<file path="config.mk">
export PLATFORM = asap7
export DESIGN_NAME = ifu_fetch
export DESIGN_NICKNAME = d
export VERILOG_FILES = /design/src/rtl/fetch_pkg.sv /design/src/rtl/ifu_fetch.sv
export SDC_FILE = /design/constraint.sdc
export NUM_CORES = 1
export LEC_CHECK = 0
export BUFFER_PORTS_ARGS = -buffer_cell BUFx2_ASAP7_75t_R
export CAP_MARGIN = 20
export CORE_ASPECT_RATIO = 0.7
export CORE_MARGIN = 2.5
export CORE_UTILIZATION = 30
export CORNER = BC
export CTS_CLUSTER_SIZE = 40
export DETAILED_ROUTE_END_ITERATION = 6
export GPL_TIMING_DRIVEN = 0
export PLACE_DENSITY = 0.6
export SETUP_SLACK_MARGIN = 10.0
export SLEW_MARGIN = 25
export SYNTH_ARGS = -nofsm -noshare
export SYNTH_HDL_FRONTEND = slang
export SYNTH_SLANG_ARGS = --single-unit
</file>
<file path="constraint.sdc">
# times in ps, capacitances in fF
create_clock -name clk -period 280 [get_ports clk]
set_input_delay 14 -clock clk [delete_from_list [all_inputs] [get_ports clk]]
set_output_delay 14 -clock clk [all_outputs]
set_load 3 [all_outputs]
</file>
<file path="src/rtl/fetch_pkg.sv">
`default_nettype none
// ============================================================================
// Module      : fetch_pkg
// Description : Shared types and constants for the instruction-fetch stage.
// Revision    : 1.0 - initial release
// ============================================================================
package fetch_pkg;

  // Fetch controller states: issue, await data, present to decode, discard.
  typedef enum logic [1:0] {
    REQ  = 2'd0,
    WAIT = 2'd1,
    HOLD = 2'd2,
    DROP = 2'd3
  } fetch_state_t;

  // Default first fetch address after reset.
  localparam logic [63:0] PC_RESET_DEFAULT = 64'h8000_0000;

  // Instruction word width.
  localparam int ILEN = 32;

endpackage
`default_nettype wire

</file>
<file path="src/rtl/ifu_fetch.sv">
`default_nettype none
// ============================================================================
// Module      : ifu_fetch
// Description : Instruction-fetch stage. Owns the PC, issues one outstanding
//               word read at a time and hands each fetched instruction with
//               its PC to decode over valid/ready. Redirects from execute
//               flush any in-flight or held instruction.
// Revision    : 1.0 - initial release
// ============================================================================
module ifu_fetch
  import fetch_pkg::*;
#(
  parameter int               XLEN     = 64,
  parameter logic [XLEN-1:0]  PC_RESET = XLEN'(PC_RESET_DEFAULT)
) (
  input  logic            clk,
  input  logic            reset,
  output logic            ireq_valid,
  output logic [XLEN-1:0] ireq_addr,
  input  logic            ireq_addr_ok,
  input  logic            iresp_data_ok,
  input  logic [ILEN-1:0] iresp_data,
  output logic            instr_valid,
  output logic [ILEN-1:0] instr,
  output logic [XLEN-1:0] instr_pc,
  input  logic            instr_ready,
  input  logic            redirect_valid,
  input  logic [XLEN-1:0] redirect_pc
);

  fetch_state_t    r_state;
  fetch_state_t    w_state_nxt;
  logic [XLEN-1:0] r_pc;
  logic [XLEN-1:0] w_pc_nxt;
  logic [ILEN-1:0] r_instr;
  logic [ILEN-1:0] w_instr_nxt;
  logic [XLEN-1:0] r_instr_pc;
  logic [XLEN-1:0] w_instr_pc_nxt;
  logic            r_instr_valid;
  logic            w_instr_valid_nxt;
  logic [XLEN-1:0] w_redirect_pc;

  // Redirect targets are forced onto a word boundary.
  assign w_redirect_pc = redirect_pc & ~XLEN'(3);

  assign ireq_addr   = r_pc;
  assign instr_valid = r_instr_valid;
  assign instr       = r_instr;
  assign instr_pc    = r_instr_pc;

  // Next-state, next-PC and output-buffer update; redirect wins in every state.
  always_comb begin
    w_state_nxt       = r_state;
    w_pc_nxt          = r_pc;
    w_instr_nxt       = r_instr;
    w_instr_pc_nxt    = r_instr_pc;
    w_instr_valid_nxt = r_instr_valid;
    ireq_valid        = 1'b0;

    case (r_state)
      REQ: begin
        ireq_valid = 1'b1;
        if (redirect_valid) begin
          // An accepted address is now stale; its response must be dropped.
          w_pc_nxt    = w_redirect_pc;
          w_state_nxt = ireq_addr_ok ? DROP : REQ;
        end else if (ireq_addr_ok) begin
          w_state_nxt = WAIT;
        end
      end
      WAIT: begin
        if (redirect_valid) begin
          w_pc_nxt    = w_redirect_pc;
          w_state_nxt = iresp_data_ok ? REQ : DROP;
        end else if (iresp_data_ok) begin
          w_instr_nxt       = iresp_data;
          w_instr_pc_nxt    = r_pc;
          w_instr_valid_nxt = 1'b1;
          w_pc_nxt          = r_pc + XLEN'(4);
          w_state_nxt       = HOLD;
        end
      end
      HOLD: begin
        if (redirect_valid) begin
          w_instr_valid_nxt = 1'b0;
          w_pc_nxt          = w_redirect_pc;
          w_state_nxt       = REQ;
        end else if (instr_ready) begin
          w_instr_valid_nxt = 1'b0;
          w_state_nxt       = REQ;
        end
      end
      DROP: begin
        if (redirect_valid) begin
          w_pc_nxt = w_redirect_pc;
        end
        if (iresp_data_ok) begin
          w_state_nxt = REQ;
        end
      end
      default: begin
        w_state_nxt = REQ;
      end
    endcase
  end

  // State, PC and output buffer registers with synchronous active-low reset.
  always_ff @(posedge clk) begin
    if (!reset) begin
      r_state       <= REQ;
      r_pc          <= PC_RESET;
      r_instr       <= '0;
      r_instr_pc    <= '0;
      r_instr_valid <= 1'b0;
    end else begin
      r_state       <= w_state_nxt;
      r_pc          <= w_pc_nxt;
      r_instr       <= w_instr_nxt;
      r_instr_pc    <= w_instr_pc_nxt;
      r_instr_valid <= w_instr_valid_nxt;
    end
  end

  // Only one read is ever outstanding: a response is legal only in WAIT or DROP.
  assert property (@(posedge clk) disable iff (!reset)
                   !(iresp_data_ok && (r_state == REQ || r_state == HOLD)));

endmodule
`default_nettype wire

</file>
* Word-level counts from Yosys, hierarchy flattened
Index checks and enable logic that the tools add are counted.
** Storage, ports and cells
- Flip-flop bits (word level) :: 163
- Input bits :: 102
- Output and inout port bits :: 162
** Operators by class
- Add/sub/neg operators :: 1
- Equality and inequality tests :: 10
- Multiplexer cells :: 20
- Bitwise gates (word level) :: 1
- Reduce and logical (&&, ||, !) cells :: 7
** Operator list (count)
- 64-bit 2-to-1 mux :: 3
- 64-bit one-hot mux with 2 select lines :: 1
- 64-bit by 3-bit adder with 64-bit output (second input constant) :: 1
- 2-bit 2-to-1 mux :: 9
- 3-bit != test (second input constant) :: 3
- 2-bit one-hot mux with 4 select lines :: 1
- 4-bit AND reduction :: 2
- 2-bit != test (second input constant) :: 3
- 1-bit 2-to-1 mux :: 5
- 2-bit equality test (second input constant) :: 2
- 3-bit AND reduction :: 1
- 3-bit OR reduction :: 1
- 2-bit by 1-bit equality test with 1-bit output (second input constant) :: 1
- 2-bit logical NOT :: 1
- 2-bit by 1-bit != test with 1-bit output (second input constant) :: 1
- 1-bit one-hot mux with 2 select lines :: 1
- 2-bit AND reduction :: 1
- 2-bit nonzero test :: 1
- 1-bit NOT :: 1

* Logic depth before layout (Yosys ltp)
Gate-level depths: netlist of the first run.
- Word-level depth :: 4
- Gate-level depth with buffers :: 9
- Mapped depth without buffers :: 6

* Worst setup path after synthesis of the first run
No wires, ideal clock.
- Path kind :: flip-flop to flip-flop
- From :: reg r_pc[5], in the netlist ireq_addr[5]
- To :: reg r_pc[46], in the netlist ireq_addr[46]
- Setup time :: 10.1 ps
- Arrival time :: 252.0 ps
- Required time :: 269.9 ps
- Path slack :: 17.9 ps
- Cell stages (with the launch flop) :: 9
- Cells stage by stage :: DFFHQNx1 > OR5x1 > BUFx6f > OR3x2 > OR4x1 > BUFx3 > OR5x1 > OR3x1 > OA211x2
** On the way
- Word-level cells in the longest chain between the ends :: 4
** Ends and longest elaborated chain
- start: declaration :: RTL line ifu_fetch.sv:33 : logic [XLEN-1:0] r_pc;
- start signal: assignment :: RTL line ifu_fetch.sv:117 : r_pc <= w_pc_nxt;
- 64-bit by 3-bit adder with 64-bit output :: RTL line ifu_fetch.sv:79 : w_pc_nxt = r_pc + XLEN'(4);
- 64-bit 2-to-1 mux :: RTL line ifu_fetch.sv:75 : end else if (iresp_data_ok) begin
- 64-bit 2-to-1 mux :: RTL line ifu_fetch.sv:72 : if (redirect_valid) begin
- 64-bit one-hot mux with 2 select lines :: RTL line ifu_fetch.sv:60 : case (r_state)
Every way passes these cells. The select of a mux whose other input is x is not followed.
A chain may end at the register's enable or synchronous reset.

* Worst setup path in the final report of the first run
- From :: reg r_pc[33], in the netlist ireq_addr[33]
- To :: reg r_pc[45], in the netlist ireq_addr[45]
Same word-level chain as after synthesis.

==> results of run 1 <==
[cell families after synthesis]
kind of cell           after synthesis  synth area share
buffers and inverters              255            0.1153
AO/OA/AOI/OAI                      282            0.2606
AND/OR/NAND/NOR                    298            0.2306
other                                1         0.0003645
XOR/XNOR                             5          0.006683
flip-flops                         159            0.3864
[synthesized netlist by cell type (all sizes together)]
library cell	instances	area, sq um
AND3	16	1.400
NAND3	4	0.6415
AND5	1	0.1166
AO22	2	0.2624
OR3	62	5.438
NOR2	10	0.8748
OA211	141	16.45
AND2	13	1.137
AO32	3	0.3499
AOI21	17	1.983
OR2	62	5.424
NOR3	1	0.1604
OA21	45	4.593
AO21	46	4.024
AO221	10	1.458
INV	167	7.305
OAI21	17	1.983
AND4	7	0.7144
DFFHQN	159	46.36
TIELO	1	0.04374
OR4	45	4.593
AO222	1	0.1750
NAND2	62	5.424
XNOR2	5	0.8019
BUF	88	6.532
OR5	15	1.750
[sequential cells by signal, summed over array words and instances, names as in the netlist]
name and count:
instr 32, instr_pc 62, r_state 2, ireq_addr 62, instr_valid 1
[power by group]
| group | total (mW) | leakage [nW] | switching [mW] | internal, mW |
|---|---|---|---|---|
| Clock | 1.23 | 8.20 | 0.463 | 0.769 |
| Combinational | 0.502 | 77.1 | 0.248 | 0.253 |
| Sequential | 0.965 | 26.1 | 0.0415 | 0.923 |
[per-layer routing]
metal  GRT usage  vias up
M1             -     4428
M2        0.2058     6400
M3        0.1565      996
M4       0.04978      214
M5       0.02357        6
M6             0        0
M7             0        -
[how the worst max path moves through the flow]
stage | slack, ps | cells after the start | end | start
6_report | 10 | 9 | ireq_addr[45] | ireq_addr[33]
3_5_place_dp | 3 | 8 | ireq_addr[46] | ireq_addr[3]
3_3_place_gp | 4 | 8 | ireq_addr[46] | ireq_addr[5]
2_1_floorplan | 18 | 8 | ireq_addr[46] | ireq_addr[5]
4_1_cts | 12 | 9 | ireq_addr[45] | ireq_addr[15]
5_1_grt | 6 | 9 | ireq_addr[29] | ireq_addr[5]
[metrics by stage]
| step | std cells | hold slack (ps) |
|---|---|---|
| 3_5_place_dp | 1381 | 36.43 |
| 4_1_cts | 1621 | 0.1182 |
| 5_1_grt | 1629 | 0.3422 |
| 6_report | 1629 | 3.377 |
| 3_3_place_gp | 1381 | 36.35 |
| 2_1_floorplan | 1003 | 24.33 |
[worst reg2reg max path, delay by kind of cell (launching register included)]
family                 cells  stage delay, ps
AO/OA/AOI/OAI              2              39
buffers and inverters      3              57
flip-flops                 1              34
AND/OR/NAND/NOR            4             135
[cell type report]
| cell class | count | area (sq um) | area share |
|---|---|---|---|
| plain buffers | 88 | 6.532 | 0.03912 |
| flip-flops and latches | 159 | 46.44 | 0.2781 |
| multi-input cells | 585 | 59.78 | 0.3580 |
| clock buffers | 21 | 7.057 | 0.04227 |
| clock inverters | 11 | 1.633 | 0.009781 |
| tie cells | 4 | 0.1750 | 0.001048 |
| well taps | 122 | 3.558 | 0.02131 |
| inverters | 167 | 7.305 | 0.04375 |
| repair buffers | 472 | 34.48 | 0.2065 |
[timing repair]
item	4_1_cts	5_1_grt
resized for setup	4	3
hold buffers	203	8
hold endpoints to repair	97	8
setup buffers	5	0
endpoints found under the setup margin	3	4
==> run summary, run 1 <==
The worst register-to-register path ends at ireq_addr[45]. Using the TritonRoute via totals, the vias-per-cell ratio works out to 7.393. Total power for the finished layout comes to 2.698 mW. The area growth from synthesis to final layout came out at 39.14%. Setup repair after global routing could not meet its margin everywhere. The netlist area before placement was 120.0 sq um; the placeable core area was 392.2 sq um. Detailed routing placed a total of 1988 um of wire on M3.

Traced cell by cell, the critical path runs through BUFx2 -> OR4x2 -> OR4x1 -> OR4x1 -> BUFx3 -> OR4x1 -> AO21x1 -> AO32x1 -> BUFx2. In this run the number of H-tree levels came out at 4. Summed over all nets, wire length on M4 after detailed routing comes to 670 um. In the routed design, unresolved DRC markers number 0. The worst register-to-register path begins at ireq_addr[33]. In this run the clock root is driven by a BUFx8_ASAP7_75t_R.

The first routing iteration left 264 violations. During placement, the flow inserted port buffers numbering 256. The maximum single-stage delay on the critical path is 41 ps. At the pin with the least slew margin, the transition time is 73.09 ps. From bottom edge to top edge, the die measures 21.73 um.

Max-cap violations in this run came to 0. The starting density of the core was 0.3059; the final worst clock skew was 6.527 ps. The maximum buffer depth of the clock tree is 2, and the largest fanout on the critical path is 8. The run gives 1 as the count of warnings emitted by yosys. Wires add up to 4766 um. Detailed placement HPWL: 3635 um. The flow ran to the end, and the final reports show no timing, DRC or antenna violations. Data on the critical path arrives at its endpoint at 325 ps. The number of CTS-inserted buffers is 17. STA classifies the critical path startpoint as a flip-flop.

Counting the fill cells in the layout gives 2063. Counting instances, the worst hold path has a depth of 5. The tools report the number of global-route vias before repair as 10559. The run gives 3.137 ps as the setup slack at placement. The tools report the total die area as 628.1 sq um. The classification of the worst-slack hold path is in -> reg.

The first detailed-routing pass took 4 iterations. The worst path required time is 335 ps. On the critical path the largest part of the delay comes from simple AND/OR/NAND/NOR gates. The worst setup path is of the reg -> reg kind. After routing the design area is 167.0 sq um.

In this run the remaining antenna-violating nets after routing total 0. The core utilization of the finished layout came out at 0.4257. The die is 28.90 um wide. The run gives 63 ps as the clock latency on the worst-skew pair.

The worst setup path is captured at a flip-flop. The synthesized area divided by synthesized cell count works out to 0.1200 sq um. The run gives 29 as the number of library cell types mapped by synthesis. The largest individual stage delay along the critical path comes from the cell OR4x2_ASAP7_75t_R. The worst hold path terminates at ireq_addr[15]. For this block, wires on M2 add up to 1889 um.

After floorplanning, the core was divided into 61 placement rows. After global routing the overflow that remains totals 0. The startpoint identified for the worst hold timing path is redirect_pc[15].

TritonCTS built the clock tree. Instance count of the mapped netlist: 1000. The number of endpoints failing setup at the final stage came out at 0. Final weighted congestion of routability-driven global placement: 0.5946. The share of cells above drive strength 1 is 0.5753, and the final setup slack of the worst path is 10.39 ps.

The share of synthesized area occupied by flip-flops and latches is 0.3864. The combined buffer and inverter count along the critical path is 3. The fraction of the cycle the final worst path needs is 0.9629. In this run the register-to-register setup slack is 10 ps.

The logs give 0.7716 for the worst slew margin relative to its limit and 6741 um for the wire length of the first global-routing pass. Summing over every cut layer, the via total after detailed routing is 12044. In this run the static leakage power is 111.4 nW. The number of nets in the finished design is 1596, and the power per cell area is 16160 mW/mm^2. The clock drives 159 sinks. Most frequent standard cell in the layout excluding fill and tap cells: BUFx2_ASAP7_75t_R. Static timing analysis puts the maximum clock frequency at 3.709 GHz. The tools report the number of antenna cells inserted as 0. The clock slew seen by the registers of the worst setup and hold paths is 11 ps.

For this design the top-level I/O count stands at 264. Counting cells, the worst reg-to-reg path comes to 9. The number of hold-slack violations in the final timing report was 0.

Counting stages on the worst path, the most repeated cell is OR4x1_ASAP7_75t_R. Setup total negative slack on the finished layout was measured at 0 ps. The routed wirelength normalized by instance count was 2.926 um; the max-slew violation total from the final report was 0. Signal routing reaches up to M6.

In this run the cell area measured after placement is 142.3 sq um. IR analysis of the VDD net gives a maximum drop of 0.006191 V. The top cell types in the final layout, fill and taps aside, are 551 x BUFx2_ASAP7_75t_R, 167 x INVx1_ASAP7_75t_R, 154 x DFFHQNx1_ASAP7_75t_R, 141 x OA211x2_ASAP7_75t_R. The routed design could run at a clock period as short as 269.6 ps. The register bit total from synthesis was 159; the global routing usage summed across all routing layers was 0.08850. Entering global routing, the biggest net connects 17 pins.
No activity file was read; power rests on OpenSTA's default activity.
==> run 2, diff against run 1 <==
--- a/config.mk
+++ b/config.mk
@@ -14,7 +14,7 @@
 export CTS_CLUSTER_SIZE = 40
 export DETAILED_ROUTE_END_ITERATION = 6
 export GPL_TIMING_DRIVEN = 0
-export PLACE_DENSITY = 0.6
+export PLACE_DENSITY_LB_ADDON = 0.15
 export SETUP_SLACK_MARGIN = 10.0
 export SLEW_MARGIN = 25
 export SYNTH_ARGS = -nofsm -noshare
==> run 2 against run 1 <==
  * First-iteration DRC count down 16%
  * Clock power about the same
  * Power down 0.51%
  * Die area unchanged
  * Largest cell class unchanged
  * Largest power group unchanged
==> run summary, run 2 (synthesis gave the netlist of run 1 again) <==
Max-cap violations in this run came to 0. The fraction of the cycle the final worst path needs was 0.9702; the count of port buffers added during placement was 256. Static timing analysis puts the maximum clock frequency at 3.681 GHz.

The share of total power consumed by net switching is 0.2651, and the maximum buffer depth of the clock tree is 2. The library cell used most frequently in the layout, excluding fill and tap cells, is BUFx2_ASAP7_75t_R. The floorplan step set the die height to 21.73 um.

For the global routing usage summed across all routing layers, the log shows 0.08817. The portion of total power attributed to the clock network came out at 0.456. The cell depth of the worst hold path was 4; the count of pins on the block boundary was 264. TritonCTS sink count: 159. Buffers inserted during clock tree synthesis total 17. The tools report the setup slack at placement as -2.420 ps. Number of global-route vias before repair: 10675. After clock tree synthesis, the clock-pin slew on the worst setup and hold paths is 12 ps. The number of endpoints failing setup at the final stage came out at 0. The run gives 4739 um as the final wirelength. The first global-routing pass estimated 6696 um of wire. The layout filler cell count was 2122; the share of power burned in combinational logic was 0.185. By startpoint and endpoint, the worst setup path is classified as reg -> reg. The run gives 222 as the number of DRC markers after the initial detailed-route iteration.

The worst hold slack came out at 2.240 ps. Power spread over the standard cell area amounts to 16150 mW/mm^2. The routed wirelength normalized by instance count works out to 2.924 um. Cell internal power was estimated by the tool at 1.973 mW. The via count normalized by instance count was 7.234. The number of hold-slack violations in the final timing report was 0. The worst slew margin relative to its limit was 0.7588; the number of nets in the finished design was 1588. Total die area: 628.1 sq um. The starting density of the core is 0.3059, and the final setup slack of the worst path is 8.338 ps. The max-slew violation total from the final report was 0.

The analysis attributes to net switching a power of 0.7117 mW. The area growth from synthesis to layout is 38.53%. For the accumulated negative setup slack, the log shows 0 ps.

In this run the clock root is driven by a BUFx8_ASAP7_75t_R. The remaining antenna violation count after routing was 0; the final worst clock skew was 6.387 ps. STA puts the critical path data required time at 335 ps. The worst reg2reg path depth came out at 8.

0 antenna diodes ended up in the layout. STA classifies the critical path startpoint as a flip-flop. The width of the die was 28.90 um. After floorplanning, the core was divided into 61 placement rows. Along the worst path, the maximum fanout reaches 8. The final route contains 11726 vias.

For the worst-skew pair, the clock arrives at the later sink with an insertion delay of 62 ps. The region available for standard cell placement spans 392.2 sq um. The leakage dissipation was 111.4 nW; the final weighted congestion of routability-driven global placement was 0.5740. TritonCTS built the clock tree. Setup repair after global routing could not meet its margin everywhere.

The final critical path time including I/O delays and setup was 271.7 ps. The total overflow left after global routing is 0. Entering global routing, the biggest net connects 17 pins. Final routed DRC violation total: 0.

Detailed placement ended at an HPWL of 3663 um. Sequential power share: 0.360. At the pin with the least slew margin, the transition time is 77.19 ps.

The classification of the worst-slack hold path was in -> reg. The share of cells above drive strength 1 is 0.5717, and the worst ir drop on vdd is 0.005080 V. Before antenna repair, the detailed router went through 4 iterations.

The run finished with clean final reports. The worst setup path is captured at a flip-flop. The data arrival time of the critical path was 327 ps. The H-tree generated during clock tree synthesis spans 4 levels. In the layout the commonest cells are 539 x BUFx2_ASAP7_75t_R, 167 x INVx1_ASAP7_75t_R, 154 x DFFHQNx1_ASAP7_75t_R, 141 x OA211x2_ASAP7_75t_R.
==> run 2: cell types whose count changed in the layout (fill, tap and decap cells not counted), sizes merged <==
cell | previous run | this run
INV | 176 | 172
BUF | 581 | 578
CKINVDC | 2 | 1
==> run 2: per-stage QoR <==
step | instances | power, mW | util | area (sq um)
4_1_cts | 1615 | 2.694 | 0.4224 | 165.7
3_5_place_dp | 1381 | 1.421 | 0.3629 | 142.3
3_3_place_gp | 1381 | 1.420 | 0.3629 | 142.3
6_report | 1621 | 2.685 | 0.4238 | 166.2
2_1_floorplan | 1003 | 1.279 | - | 120.1
5_1_grt | 1621 | 2.748 | 0.4238 | 166.2
==> run 2: metal layers <==
metal,wire length (um),vias up,track usage
M7,0,-,0
M6,2,0,0
M5,243,6,0.02961
M4,554,209,0.04781
M3,2035,758,0.1596
M2,1902,6341,0.1967
M1,-,4412,-
==> run 2: worst max-delay path: stages, from the launching register on <==
cell                  delay, ps
DFFHQNx2_ASAP7_75t_R         44
OR5x1_ASAP7_75t_R            35
BUFx6f_ASAP7_75t_R           16
OR3x2_ASAP7_75t_R            32
OR4x1_ASAP7_75t_R            32
BUFx6f_ASAP7_75t_R           16
OR5x1_ASAP7_75t_R            37
OR3x1_ASAP7_75t_R            22
OA211x2_ASAP7_75t_R          25
==> run 2: what timing repair did <==
action | CTS | global route
setup buffers | 5 | 4
setup endpoints to repair | 7 | 3
resized for setup | 4 | 2
gates cloned | 0 | 0
endpoints found under the hold margin | 97 | 2
pin swaps | 0 | 5
hold buffers | 197 | 2
==> run 2: final timing paths <==
kind	end	startpoint	slack [ps]
max	ireq_addr[61]	ireq_addr[4]	8
min	ireq_addr[18]	redirect_pc[18]	2
max reg2reg	ireq_addr[61]	ireq_addr[4]	8
min reg2reg	ireq_addr[63]	ireq_addr[63]	49
==> run 2: layout make-up <==
cell class	count	area, sq um	share of cell area
repair buffers	464	33.96	0.2043
multi-input cells	585	59.75	0.3594
inverters	167	7.305	0.04394
tie cells	4	0.1750	0.001053
flip-flops and latches	159	46.44	0.2794
well taps	122	3.558	0.02140
clock inverters	6	0.7873	0.004736
clock buffers	26	7.669	0.04614
plain buffers	88	6.590	0.03965
==> run 2: power groups by stage <==
stage	registers (mW)	logic (mW)	clock network (mW)
2_1_floorplan	0.983	0.296	0
3_3_place_gp	0.992	0.428	0
3_5_place_dp	0.992	0.429	0
4_1_cts	0.965	0.497	1.23
5_1_grt	0.968	0.519	1.26
6_report	0.966	0.495	1.22
==> run 3, diff against run 2 <==
--- a/config.mk
+++ b/config.mk
@@ -13,7 +13,6 @@
 export CORNER = BC
 export CTS_CLUSTER_SIZE = 40
 export DETAILED_ROUTE_END_ITERATION = 6
-export GPL_TIMING_DRIVEN = 0
 export PLACE_DENSITY_LB_ADDON = 0.15
 export SETUP_SLACK_MARGIN = 10.0
 export SLEW_MARGIN = 25
==> constraint.sdc (replaced) <==
# times in ps, capacitances in fF
create_clock -name clk -period 230 [get_ports clk]
set_input_delay 11.5 -clock clk [delete_from_list [all_inputs] [get_ports clk]]
set_output_delay 11.5 -clock clk [all_outputs]
set_load 3 [all_outputs]
==> run 3 against run 2 <==
  * The run now ends with setup timing unresolved
  * Global-route usage shrank 0.67 points
  * Sequential share of layout area down 1.4 points
  * Design area grew 4.9%
  * Combinational power increased by 34%
  * Highest routed layer is now M5
  * First-iteration DRC count rose by 1.8%
  * Sequential power grew 19%
  * Largest cell class unchanged
  * Via count rose by 0.45%
  * Clock power is 20% higher
==> run summary, run 3 (synthesis gave the netlist of run 1 again) <==
Along the worst path, the maximum fanout reaches 7. The tools report the leakage dissipation as 124.0 nW. The worst setup path is launched from a flip-flop. The global routing stage identified its most utilized layer as M2. The die is 28.90 um wide. The M4 capacity usage during global routing came out at 0.05155. The worst hold path begins at redirect_pc[16]. The routed layout has 11779 vias.

The die outline height was 21.73 um. For this run, the detailed router's first-pass iteration total came to 4. The checks that failed: setup timing.

In this run the core area contains 61 standard-cell rows. The number of clock buffers added by TritonCTS is 17. The critical path starts at ireq_addr[2]. In this run the worst hold path is classified as in -> reg.

TritonCTS built the clock tree. The max capacitance violation total was 0. The max-slew violation total from the final report is 0, and the pin count of the biggest net entering global routing is 59. The share of cells above drive strength 1 was 0.5936; the cell depth of the worst hold path was 4. The worst register-to-register path begins at ireq_addr[2].

The number of hold-slack violations in the final timing report was 0. The run gives 4412 um as the final wirelength. The clock latency on the worst-skew pair is 62 ps, and the placeable core area is 392.2 sq um. The flow ran to the end, but the final reports show violations. The M3 global-route usage is 0.1448.

Setup repair after global routing could not meet its margin everywhere. At the end of routability-driven placement, the weighted congestion stood at 0.5660. Clock-pin slew was measured on the worst setup and hold paths at 11 ps.

The run gives 1692 as the number of non-filler instances in the completed layout. Derived from the worst setup path, the maximum achievable clock frequency is 4.189 GHz. The number of nets in the finished design is 1659. For this design the top-level I/O count stands at 264. The count of port buffers added during placement was 257. The wire length of the first global-routing pass was 6341 um; the global routing usage summed across all routing layers was 0.08149. The number of cells on the worst reg-to-reg path is 6. Number of antenna cells inserted: 0.

Setup violations remaining at the end of the flow were counted as 14. The path with the worst hold slack has its endpoint at ireq_addr[16]. After detailed routing, the number of remaining DRC violations is 0. At the pin with the least slew margin, the transition time is 109.6 ps.

For the final design area excluding fillers, the log shows 174.4 sq um. Once placement completed, the tool counted placed cells totaling 1415. The library cell appearing most often on the critical path was OR5x1_ASAP7_75t_R. The final worst clock skew was 6.222 ps; the fraction of the cycle the final worst path needs was 1.038. The run gives -8.745 ps as the final setup slack of the worst path. The final critical path time including I/O delays and setup was 238.7 ps; the data arrival time of the critical path was 296 ps. The number of global-route vias before repair came out at 10687.

The worst ir drop on vdd is 0.006279 V. The detail route stage leaves a number of antenna-violating nets equal to 0. The logs give 288 ps for the worst path required time and 0 for the residual overflow from global routing.

Leaving out fill and tap cells, the most frequent cell in the layout is BUFx2_ASAP7_75t_R. Starting density of the core: 0.3059. The via count normalized by instance count works out to 6.962. The critical path contains buffers and inverters numbering 0 combined. The area growth from synthesis to layout is 45.37%.

Maximum single-stage delay on the critical path: 40 ps. The start-to-end type of the worst setup path was reg -> reg. The worst slew margin relative to its limit was 0.6576.

The tools report the global routing M2 resource utilization as 0.1812. CTS placed an instance of BUFx8_ASAP7_75t_R at the clock tree root. Traced cell by cell, the critical path runs through OR5x1 -> OR3x2 -> OR4x2 -> OR5x1 -> OR3x1 -> OA211x2. Dividing the detail-routed wire length by the instance count gives 2.608 um.

The endpoint identified for the worst register-to-register timing path is ireq_addr[61]. After detailed placement, the total cell area comes to 147.5 sq um. The worst-path cell with the longest stage delay is OR4x2_ASAP7_75t_R. The clock drives 159 sinks.

The number of DRC markers after the initial detailed-route iteration is 226. The run gives 2 as the maximum buffer depth of the clock tree. The worst setup path is captured at a flip-flop.

For the depth of the CTS H-tree, the log shows 4. The wire-length estimate of the detail-placed layout is 3352 um. Across all register-to-register paths, the minimum setup slack is -9 ps.

The cell family contributing the most delay on the critical path is simple AND/OR/NAND/NOR gates. Total die area: 628.1 sq um. The top cell types in the final layout, fill and taps aside, are 485 x BUFx2_ASAP7_75t_R, 167 x INVx1_ASAP7_75t_R, 159 x DFFHQNx1_ASAP7_75t_R, 141 x OA211x2_ASAP7_75t_R, 117 x BUFx3_ASAP7_75t_R. Power per cell area: 18810 mW/mm^2.
run 3: changes by cell type in the layout (fill, tap and decap cells not counted), sizes merged:
cell,before,now
BUF,578,645
INV,172,176
run 3: worst min-delay path, stage by stage:
cell                 delay (ps)
BUFx2_ASAP7_75t_R            11
BUFx2_ASAP7_75t_R            12
OA21x2_ASAP7_75t_R           16
OA211x2_ASAP7_75t_R          24
run 3: stage by stage:
step	setup slack [ps]	total power, mW	setup TNS [ps]	utilization	hold slack [ps]
4_1_cts	-9.751	3.304	-67.73	0.4415	0.03599
3_3_place_gp	-18.73	1.763	-137.1	0.3760	33.92
3_5_place_dp	-20.56	1.763	-169.3	0.3760	34.09
5_1_grt	-13.59	3.366	-160.0	0.4447	1.188
2_1_floorplan	-29.39	1.558	-420.1	-	21.83
6_report	-8.745	3.281	-67.42	0.4447	3.665
run 3: worst max-delay path by stage:
stage | cells after the start | to | slack, ps
after global placement | 6 | ireq_addr[61] | -19
after detailed placement | 6 | ireq_addr[61] | -21
after global routing | 6 | ireq_addr[61] | -14
final | 6 | ireq_addr[61] | -9
after CTS | 6 | ireq_addr[61] | -10
after floorplan | 8 | ireq_addr[61] | -29
run 3: report_power, final:
part	leakage, nW	switching, mW	internal, mW	total [mW]
sequential	25.9	0.0310	1.12	1.15
combinational	90.1	0.319	0.343	0.662
clock	8.00	0.535	0.929	1.46
total	124	0.885	2.40	3.28
run 3: what timing repair did:
action / CTS / global route
pin swaps: 24 / 32
gates resized for setup: 2 / 11
setup endpoints to repair: 33 / 46
endpoints found under the hold margin: 97 / 1
cloned: 0 / 0
setup buffers: 10 / 8
hold buffers: 228 / 1
run 3: layout make-up:
type                    instances  area [sq um]
clock buffers                  22         7.086
clock inverters                10         1.225
fillers                      2063         217.8
inverters                     167         7.305
multi-input cells             585         60.04
flip-flops and latches        159         46.36
well taps                     122         3.558
tie cells                       4        0.1750
repair buffers                623         48.68
run 3: per-layer routing:
metal | vias up | wire length (um)
M2 | 6325 | 1783
M5 | 0 | 196
M7 | - | 0
M1 | 4553 | -
M4 | 170 | 545
M6 | 0 | 0
M3 | 731 | 1887
